--- config.mk ---
export PLATFORM = ihp-sg13g2
export DESIGN_NAME = trng_postproc
export DESIGN_NICKNAME = d
export VERILOG_FILES = /design/src/rtl/trng_postproc.sv
export SDC_FILE = /design/constraint.sdc
export NUM_CORES = 1
export LEC_CHECK = 0
export BUFFER_PORTS_ARGS = -buffer_cell sg13g2_buf_2
export CORE_UTILIZATION = 55
export CTS_BUF_LIST = sg13g2_buf_4
export DETAILED_ROUTE_END_ITERATION = 6
export PLACE_DENSITY = 0.82
export SYNTH_ARGS = -nofsm -noshare
export SYNTH_HDL_FRONTEND = slang
export SYNTH_SLANG_ARGS = --single-unit
--- constraint.sdc ---
create_clock -name clk -period 2.29 [get_ports clk]
set_input_delay 0.3435 -clock clk [delete_from_list [all_inputs] [get_ports clk]]
set_output_delay 0.3435 -clock clk [all_outputs]
set_load 0.02 [all_outputs]
--- src/rtl/trng_postproc.sv ---
// TRNG post-processing: repetition-count health test, von Neumann debiasing, LSB-first byte packing
// and a small valid/ready byte FIFO. Define TRNG_APT_EN to add the adaptive-proportion health test.
module trng_postproc #(
   parameter int unsigned RCT_CUTOFF = 32,
   parameter int unsigned FIFO_DEPTH = 4,
   parameter int unsigned APT_WINDOW = 512,
   parameter int unsigned APT_CUTOFF = 410
) (
   input  logic                          clk,
   input  logic                          rst,
   input  logic                          en,
   input  logic                          raw_bit,
   input  logic                          raw_valid,
   input  logic                          clear_err,
   output logic [7:0]                    out_data,
   output logic                          out_valid,
   input  logic                          out_ready,
   output logic                          health_fail,
   output logic                          overflow,
   output logic [$clog2(FIFO_DEPTH):0]   fifo_level
);

   localparam int unsigned AW    = $clog2(FIFO_DEPTH);
   localparam int unsigned LVL_W = AW + 1;
   localparam int unsigned RUN_W = 8;

   // Elaborates only for an out-of-range configuration, making it visible in the hierarchy.
   if (RCT_CUTOFF < 2 || RCT_CUTOFF > 255 || FIFO_DEPTH < 2 ||
       (FIFO_DEPTH & (FIFO_DEPTH - 1)) != 0 || APT_CUTOFF >= APT_WINDOW) begin : g_illegal_params
   end

   logic w_accept;
   logic w_fail_set;
   logic w_apt_hit;
   logic r_health_fail;
   logic r_overflow;

   assign w_accept = raw_valid && en;

   // ---------------- repetition-count test ----------------
   logic [RUN_W-1:0] r_run_cnt;
   logic [RUN_W-1:0] w_run_nxt;
   logic             r_last_bit;
   logic             r_rct_hit;

   always_comb begin
      w_run_nxt = r_run_cnt;
      if (r_run_cnt == '0 || raw_bit != r_last_bit)
         w_run_nxt = RUN_W'(1);
      else if (r_run_cnt != '1)
         w_run_nxt = r_run_cnt + RUN_W'(1);
   end

   // The hit is a one-cycle event so a clear_err after a long run actually clears the flag.
   always_ff @(posedge clk or posedge rst) begin
      if (rst) begin
         r_run_cnt  <= '0;
         r_last_bit <= 1'b0;
         r_rct_hit  <= 1'b0;
      end else begin
         r_rct_hit <= 1'b0;
         if (!en || clear_err) begin
            r_run_cnt <= '0;
         end else if (raw_valid) begin
            r_run_cnt  <= w_run_nxt;
            r_last_bit <= raw_bit;
            r_rct_hit  <= (w_run_nxt == RUN_W'(RCT_CUTOFF));
         end
      end
   end

   // ---------------- adaptive-proportion test ----------------
`ifdef TRNG_APT_EN
   localparam int unsigned WIN_W = $clog2(APT_WINDOW + 1);
   logic [WIN_W-1:0] r_win_cnt;
   logic [WIN_W-1:0] r_match_cnt;
   logic [WIN_W-1:0] w_match_nxt;
   logic             r_apt_ref;
   logic             r_apt_hit;

   always_comb begin
      w_match_nxt = r_match_cnt;
      if (r_win_cnt == '0)
         w_match_nxt = WIN_W'(1);
      else if (raw_bit == r_apt_ref)
         w_match_nxt = r_match_cnt + WIN_W'(1);
   end

   always_ff @(posedge clk or posedge rst) begin
      if (rst) begin
         r_win_cnt   <= '0;
         r_match_cnt <= '0;
         r_apt_ref   <= 1'b0;
         r_apt_hit   <= 1'b0;
      end else begin
         r_apt_hit <= 1'b0;
         if (!en || clear_err) begin
            r_win_cnt   <= '0;
            r_match_cnt <= '0;
         end else if (raw_valid) begin
            if (r_win_cnt == '0)
               r_apt_ref <= raw_bit;
            r_match_cnt <= w_match_nxt;
            r_win_cnt   <= (r_win_cnt == WIN_W'(APT_WINDOW - 1)) ? '0 : r_win_cnt + WIN_W'(1);
            r_apt_hit   <= (w_match_nxt == WIN_W'(APT_CUTOFF + 1));
         end
      end
   end

   assign w_apt_hit = r_apt_hit;
`else
   assign w_apt_hit = 1'b0;
`endif

   assign w_fail_set = r_rct_hit || w_apt_hit;

   // ---------------- von Neumann extractor ----------------
   logic r_pair_full;
   logic r_pair_bit;
   logic w_db_valid;
   logic w_db_bit;

   assign w_db_valid = w_accept && r_pair_full && (r_pair_bit != raw_bit);
   assign w_db_bit   = r_pair_bit;

   always_ff @(posedge clk or posedge rst) begin
      if (rst) begin
         r_pair_full <= 1'b0;
         r_pair_bit  <= 1'b0;
      end else if (!en || w_fail_set) begin
         r_pair_full <= 1'b0;
      end else if (raw_valid) begin
         if (r_pair_full) begin
            r_pair_full <= 1'b0;
         end else begin
            r_pair_full <= 1'b1;
            r_pair_bit  <= raw_bit;
         end
      end
   end

   // ---------------- byte packer ----------------
   logic [6:0] r_shift;
   logic [2:0] r_bit_cnt;
   logic       w_pack;
   logic       w_push;
   logic [7:0] w_push_byte;

   assign w_pack      = w_db_valid && !r_health_fail && !w_fail_set;
   assign w_push      = w_pack && (r_bit_cnt == 3'd7);
   assign w_push_byte = {w_db_bit, r_shift};

   always_ff @(posedge clk or posedge rst) begin
      if (rst) begin
         r_shift   <= '0;
         r_bit_cnt <= '0;
      end else if (w_fail_set) begin
         r_shift   <= '0;
         r_bit_cnt <= '0;
      end else if (w_pack) begin
         if (r_bit_cnt == 3'd7)
            r_shift <= '0;
         else
            r_shift[r_bit_cnt] <= w_db_bit;
         r_bit_cnt <= r_bit_cnt + 3'd1;
      end
   end

   // ---------------- byte FIFO ----------------
   logic [7:0]       r_mem [FIFO_DEPTH];
   logic [AW-1:0]    r_wr_ptr;
   logic [AW-1:0]    r_rd_ptr;
   logic [LVL_W-1:0] r_level;
   logic             r_out_valid;
   logic [7:0]       r_out_data;
   logic             w_full;
   logic             w_pop;
   logic             w_push_ok;
   logic             w_drop;
   logic [LVL_W-1:0] w_level_nxt;
   logic [AW-1:0]    w_rd_nxt;
   logic [7:0]       w_head_nxt;

   assign w_full      = (r_level == LVL_W'(FIFO_DEPTH));
   assign w_pop       = r_out_valid && out_ready;
   assign w_push_ok   = w_push && (!w_full || w_pop);
   assign w_drop      = w_push && w_full && !w_pop;
   assign w_level_nxt = r_level + LVL_W'(w_push_ok) - LVL_W'(w_pop);
   assign w_rd_nxt    = w_pop ? r_rd_ptr + AW'(1) : r_rd_ptr;

   // Head register: bypass the incoming byte when it becomes the only entry.
   always_comb begin
      w_head_nxt = 8'h00;
      if (w_level_nxt != '0) begin
         if (w_push_ok && w_rd_nxt == r_wr_ptr)
            w_head_nxt = w_push_byte;
         else
            w_head_nxt = r_mem[w_rd_nxt];
      end
   end

   always_ff @(posedge clk) begin
      if (w_push_ok)
         r_mem[r_wr_ptr] <= w_push_byte;
   end

   always_ff @(posedge clk or posedge rst) begin
      if (rst) begin
         r_wr_ptr    <= '0;
         r_rd_ptr    <= '0;
         r_level     <= '0;
         r_out_valid <= 1'b0;
         r_out_data  <= 8'h00;
      end else if (w_fail_set) begin
         r_wr_ptr    <= '0;
         r_rd_ptr    <= '0;
         r_level     <= '0;
         r_out_valid <= 1'b0;
         r_out_data  <= 8'h00;
      end else begin
         if (w_push_ok)
            r_wr_ptr <= r_wr_ptr + AW'(1);
         r_rd_ptr    <= w_rd_nxt;
         r_level     <= w_level_nxt;
         r_out_valid <= (w_level_nxt != '0);
         r_out_data  <= w_head_nxt;
      end
   end

   // ---------------- sticky flags ----------------
   always_ff @(posedge clk or posedge rst) begin
      if (rst) begin
         r_health_fail <= 1'b0;
         r_overflow    <= 1'b0;
      end else begin
         if (w_fail_set)
            r_health_fail <= 1'b1;
         else if (clear_err)
            r_health_fail <= 1'b0;
         if (w_drop)
            r_overflow <= 1'b1;
         else if (clear_err)
            r_overflow <= 1'b0;
      end
   end

   assign out_data    = r_out_data;
   assign out_valid   = r_out_valid;
   assign health_fail = r_health_fail;
   assign overflow    = r_overflow;
   assign fifo_level  = r_level;

endmodule

==> impl_metrics.py, run 1 <==
metrics = {
    "outcome": {
        "status": "finished with violations",
        "failed_checks": "fanout limit",
    },
    "power": {
        "power.switching_mw": 0.944,
        "seqPwrFrac_pct": 59.2,
        "power_density_mw_per_mm2": 467,
        "internal_power_mw": 2.62,
        "p_comb_share_pct": 24.8,
        "power_mw": 3.56,
        "ir_drop_v": 0.00392,
        "pwr-share-clk_pct": 16.0,
        "p_leak_nw": 328,
        "switching_share_pct": 26.5,
    },
    "clock_network": {
        "clk_latency_ns": 0.29,
        "cts-root-buf": "buf_4",
        "htreeDepth": 4,
        "clkSinkCount": 72,
        "cts_setup_buffers": 0,
        "clkTransAtPathRegs_ns": 0.04,
        "cts_hold_buf": 0,
        "cts_tree": "done",
        "clockBufferDepth": 2,
        "cts_resized": 0,
        "cts_made_buffers": 17,
    },
    "grt": {
        "antenna_found_initial": 0,
        "overflow": 0,
        "grt_pass1_vias": 2900,
        "grtUsageTotal_pct": 7.15,
        "grt_pass1_wl_um": 17700,
        "grt_start_max_net_pins": 17,
    },
    "sta": {
        "layout_min_cycle_time_ns": 1.60,
        "maxSlewViolCount": 0,
        "fin_crit_sh_pct": 69.9,
        "final.setup_skew_ns": 0.00850,
        "hold_violations": 0,
        "final.setup.tns_ns": 0,
        "slew_headroom_pct": 84.4,
        "setup_violations": 0,
        "worst_slew_pin_slew_ns": 0.392,
        "hold_ws_ns": 0.235,
        "fmax_mhz": 624,
        "drv_fanout": 1,
        "rsz0062_at_grt": "no",
    },
    "yosys": {
        "netlist_instances": 399,
        "ys_top_cells_by_area": "dfrbpq_1 (51%), mux2_1 (11%), o21ai_1 (6.0%)",
        "yosysSeqAreaShare_pct": 50.8,
        "yosysTopAreaCell": "dfrbpq_1",
        "synth_area_per_cell_um2": 17.4,
        "ys_types": 33,
        "synth-seq-cells": 72,
        "synth_area_mm2": 0.00694,
        "ys_warn_count": 1,
        "synth_top_area_share_pct": 50.8,
        "synthFlopType": "dfrbpq_1",
    },
    "floorplanning": {
        "die-area_mm2": 0.0217,
        "rows": 29,
        "ioPinCount": 21,
        "coreArea_mm2": 0.0123,
        "dieHeight_um": 147,
        "die_w_um": 147,
        "n_tap_cell": 0,
        "initial_core_util_pct": 56.6,
    },
    "placement": {
        "port_buffers": 20,
        "hpwl_um": 8180,
        "globalplace.congestion": 0.496,
        "placed_cell_area_mm2": 0.00734,
    },
    "layout": {
        "final_common_cell": "dfrbpq_1",
        "drive_above_1_share_pct": 10.6,
        "finalInstanceArea_mm2": 0.00763,
        "final_cell_mix": "dfrbpq_1 (72), o21ai_1 (46), mux2_1 (41)",
        "n_antenna_cell": 0,
        "nNetsFinal": 482,
        "syn2layout_area_growth_pct": 9.88,
    },
    "setup_path": {
        "critPathMaxFanout": 8,
        "reg2reg_depth": 6,
        "regToRegSetupSlack_ns": 0.69,
        "arrival_ns": 1.77,
        "endpoint": "r_mem[3][2]",
        "endpoint_kind": "flip-flop",
        "reg2reg_to": "r_mem[3][2]",
        "cp.required_ns": 2.46,
        "r2r-start": "r_rct_hit",
        "crit_type": "flip-flop to flip-flop",
        "start_kind": "flip-flop",
        "startpoint": "r_rct_hit",
    },
    "route": {
        "route.vias.total": 2998,
        "wl_um": 10600,
        "dr.pass1.iters": 4,
        "drc": 0,
        "drt-initial-drc-count": 229,
        "antenna_left": 0,
        "via_per_inst": 6.23,
        "wl_per_cell_um": 22.1,
    },
    "flow_run": {
        "maxCapViolCount": 0,
    },
    "min_path": {
        "hold_path.class": "primary input to flip-flop",
    },
}
==> registers in the layout, summed over array words and instances, names as in the netlist <==
signal and count:
out_data 8, fifo_level 3, r_mem 32, r_bit_cnt 3, r_pair_bit 1, r_rct_hit 1, overflow 1, r_run_cnt 8
r_pair_full 1, r_shift 7, r_rd_ptr 2, out_valid 1, r_wr_ptr 2, r_last_bit 1, health_fail 1
==> worst max-delay path, stage by stage, from the launching register on <==
cell and delay [ns]:
dfrbpq_1 0.25, nand3b_1 0.21, nor2_1 0.15, and3_1 0.22, nand3_1 0.36, buf_1 0.17
mux2_1 0.13
==> layout make-up <==
type	count	area (um2)
fill	619	4630
sequential	72	3530
multi-input combinational	290	3120
timing repair buffer	48	385
clock buffer	17	247
tie	32	232
inverter	14	76.2
clock inverter	8	43.5
==> routing by layer <==
metal,global-route usage (%),wire length (um),vias up
Metal2,19.1,5750,1339
Metal4,0.0426,392,0
Metal5,0,0,-
Metal1,-,-,1571
Metal3,10.5,4460,88
==> stage by stage <==
| stage | setup WS, ns | utilization, % | cells |
|---|---|---|---|
| finish | 0.688 | 62.2 | 481 |
| global route | 0.543 | 62.2 | 481 |
| CTS | 0.679 | 62.2 | 481 |
| detailed placement | 0.523 | 59.9 | 456 |
| global placement | 0.564 | 59.9 | 456 |
| floorplan | 0.901 | - | 430 |
==> synthesized netlist by cell type, types with 5 or more instances <==
library cell  number
a21oi_1           22
dfrbpq_1          72
o21ai_1           46
nor2_1            37
inv_1             14
nand2_1           24
nand2b_1           8
xnor2_1           10
nor3_1            27
a21oi_2            8
buf_1             16
a21o_1             6
nand3_1           26
xor2_1             5
mux2_1            41
==> worst min path at each step <==
stage	from	to	slack, ns	depth (start not counted)
floorplan	r_mem[3][7]	r_mem[3][7]	0.26	2
global placement	r_mem[3][7]	r_mem[3][7]	0.27	2
detailed placement	r_mem[3][7]	r_mem[3][7]	0.28	2
CTS	en	r_pair_full	0.22	3
global route	en	r_pair_full	0.22	3
finish	en	r_pair_full	0.23	3
==> cell families after synthesis <==
group / Yosys count / share of synthesized area [%]
flip-flops: 72 / 50.8
multiplexers: 41 / 10.7
AO/OA/AOI/OAI: 85 / 12.2
other: 1 / 0.105
buffers and inverters: 36 / 4.18
AND/OR/NAND/NOR: 149 / 18.9
XOR/XNOR: 15 / 3.14
==> power by group through the flow <==
| stage | sequential (mW) | combinational [mW] | clock [mW] |
|---|---|---|---|
| global route | 2.13 | 0.987 | 0.638 |
| CTS | 2.11 | 0.877 | 0.584 |
| global placement | 2.12 | 0.849 | 0 |
| floorplan | 2.11 | 0.702 | 0 |
| finish | 2.11 | 0.883 | 0.570 |
| detailed placement | 2.13 | 0.872 | 0 |
Note: power is estimated with default switching activity, not from simulation.
==> run 2, diff against run 1 <==
Settings changed: PLACE_DENSITY 0.82 to 0.85.
Clock period 2.29 ns to 1.4 ns, I/O delays scaled along.
==> run 2 against run 1 <==
Effect of this change: the flow still finishes with violations (fanout limit); first-iteration DRC count rose by 68%; design area rose by 3.7%; die area did not move; clock power rose by 62%; register-to-register slack got worse by 0.60 ns; count of clock-buffer cells in the layout did not move; worst hold slack got worse by 0.13 ns; total power rose by 67%; global-route usage rose by 0.82 points; via count rose by 6.9%; sequential power rose by 63%; routed wire length rose by 13%; highest routed layer is now Metal5.
==> impl_metrics.py, run 2 (synthesis gave the netlist of run 1 again) <==
metrics = {
    "outcome": {
        "status": "finished with violations",
        "failed_checks": "fanout limit",
    },
    "power": {
        "ir_drop_v": 0.00667,
        "internal_power_mw": 4.33,
        "power.switching_mw": 1.60,
        "pwr-share-clk_pct": 15.5,
        "seqPwrFrac_pct": 57.8,
        "p_leak_nw": 315,
        "switching_share_pct": 27.0,
        "p_comb_share_pct": 26.6,
        "power_density_mw_per_mm2": 750,
    },
    "route": {
        "route.vias.total": 3206,
        "drt-initial-drc-count": 385,
        "wl_um": 12000,
        "drc": 0,
        "via_per_inst": 6.36,
        "wl_per_cell_um": 23.9,
        "dr.pass1.iters": 5,
        "antenna_left": 0,
    },
    "grt": {
        "overflow": 0,
        "grt_start_max_net_pins": 17,
        "antenna_found_initial": 0,
        "grtUsageTotal_pct": 7.97,
        "grt_pass1_vias": 3085,
        "grt_pass1_wl_um": 19900,
    },
    "layout": {
        "n_antenna_cell": 0,
        "largest-register": "r_mem",
        "largest_reg_flops": 32,
        "final_common_cell": "dfrbpq_1",
        "regArea_mm2": 0.00353,
        "finalInstanceArea_mm2": 0.00791,
        "fill_cells": 601,
        "syn2layout_area_growth_pct": 14.0,
        "multi_input_area_mm2": 0.00312,
        "nNetsFinal": 505,
        "final_cell_mix": "dfrbpq_1 (72), o21ai_1 (46), mux2_1 (41)",
        "drive_above_1_share_pct": 13.1,
    },
    "floorplanning": {
        "coreArea_mm2": 0.0123,
        "dieHeight_um": 147,
        "n_tap_cell": 0,
        "rows": 29,
        "ioPinCount": 21,
        "die-area_mm2": 0.0217,
        "die_w_um": 147,
        "initial_core_util_pct": 56.6,
    },
    "clock_network": {
        "clockBufferDepth": 2,
        "cts_hold_buf": 0,
        "clkSinkCount": 72,
        "clk_latency_ns": 0.29,
        "cts_tree": "done",
        "cts-root-buf": "buf_4",
        "htreeDepth": 4,
        "cts_made_buffers": 17,
        "clkTransAtPathRegs_ns": 0.05,
    },
    "sta": {
        "setup_violations": 0,
        "worst_slew_pin_slew_ns": 0.240,
        "final.setup.tns_ns": 0,
        "slew_headroom_pct": 90.4,
        "drv_fanout": 1,
        "final.setup_skew_ns": 0.0106,
        "layout_min_cycle_time_ns": 1.31,
        "hold_ws_ns": 0.109,
        "maxSlewViolCount": 0,
        "fmax_mhz": 764,
        "hold_violations": 0,
        "fin_crit_sh_pct": 93.5,
    },
    "setup_path": {
        "start_kind": "flip-flop",
        "critPathMaxFanout": 8,
        "arrival_ns": 1.47,
        "endpoint_kind": "flip-flop",
        "crit_type": "flip-flop to flip-flop",
        "r2r-start": "r_bit_cnt[0]",
        "cp.required_ns": 1.56,
        "startpoint": "r_bit_cnt[0]",
    },
    "placement": {
        "placed_cell_area_mm2": 0.00758,
        "port_buffers": 20,
        "globalplace.congestion": 0.482,
        "hpwl_um": 9070,
    },
    "flow_run": {
        "maxCapViolCount": 0,
    },
    "min_path": {
        "hold_path.class": "primary input to flip-flop",
        "min_from": "en",
    },
}
-- run 2: changes by cell type in the layout (fill, tap and decap cells not counted), sizes merged --
cell | previous run | this run
buf | 65 | 88
-- run 2: per-stage QoR --
stage	setup WS (ns)	power [mW]	cells	util, %
floorplan	0.131	4.60	430	-
global placement	0.0658	4.92	476	61.8
detailed placement	0.0365	5.01	476	61.8
CTS	0.0180	5.92	501	64.2
global route	-0.00272	6.25	504	64.5
finish	0.0917	5.94	504	64.5
-- run 2: layout make-up --
| type | instances | area share, % |
|---|---|---|
| flip-flops and latches | 72 | 44.6 |
| multi-input cells | 290 | 39.4 |
| repair buffers | 71 | 8.44 |
| clock buffers | 17 | 3.12 |
| tie cells | 32 | 2.94 |
| inverters | 14 | 0.963 |
| clock inverters | 8 | 0.550 |
-- run 2: power groups by stage --
stage	logic (mW)	clock network (mW)	registers, mW
finish	1.58	0.923	3.43
global route	1.75	1.04	3.46
CTS	1.54	0.944	3.43
detailed placement	1.54	0	3.47
global placement	1.46	0	3.46
floorplan	1.15	0	3.45
-- run 2: path summary, 6_finish.rpt --
check                                      to  slack [ns]  cells after the start
worst max-delay path              out_data[5]        0.09                      8
worst min-delay path              r_pair_full        0.11                      3
worst max register to register    out_data[5]        0.09                      8
worst min register to register    r_mem[3][7]        0.29                      2
max in group asynchronous          r_last_bit        0.73                      4
min in group asynchronous       fifo_level[1]        0.28                      2
-- run 2: worst max-delay path: stages, from the launching register on --
cell,delay [ns]
dfrbpq_1,0.24
nand3_1,0.10
buf_4,0.10
nor4_2,0.17
xnor2_1,0.14
nor4_1,0.06
or3_1,0.18
buf_8,0.11
a21oi_2,0.06
-- run 2: timing repair --
item / 4_1_cts / 5_1_grt
resized for setup: 0 / 2
setup buffers: 0 / 3
endpoints found under the setup margin: 0 / 46
-- run 2: layer usage --
layer | wire length [um] | vias up | track usage (%)
Metal2 | 6460 | 1409 | 21.7
Metal3 | 4850 | 155 | 11.2
Metal4 | 690 | 9 | 0.298
Metal1 | - | 1633 | -
Metal5 | 35 | - | 0
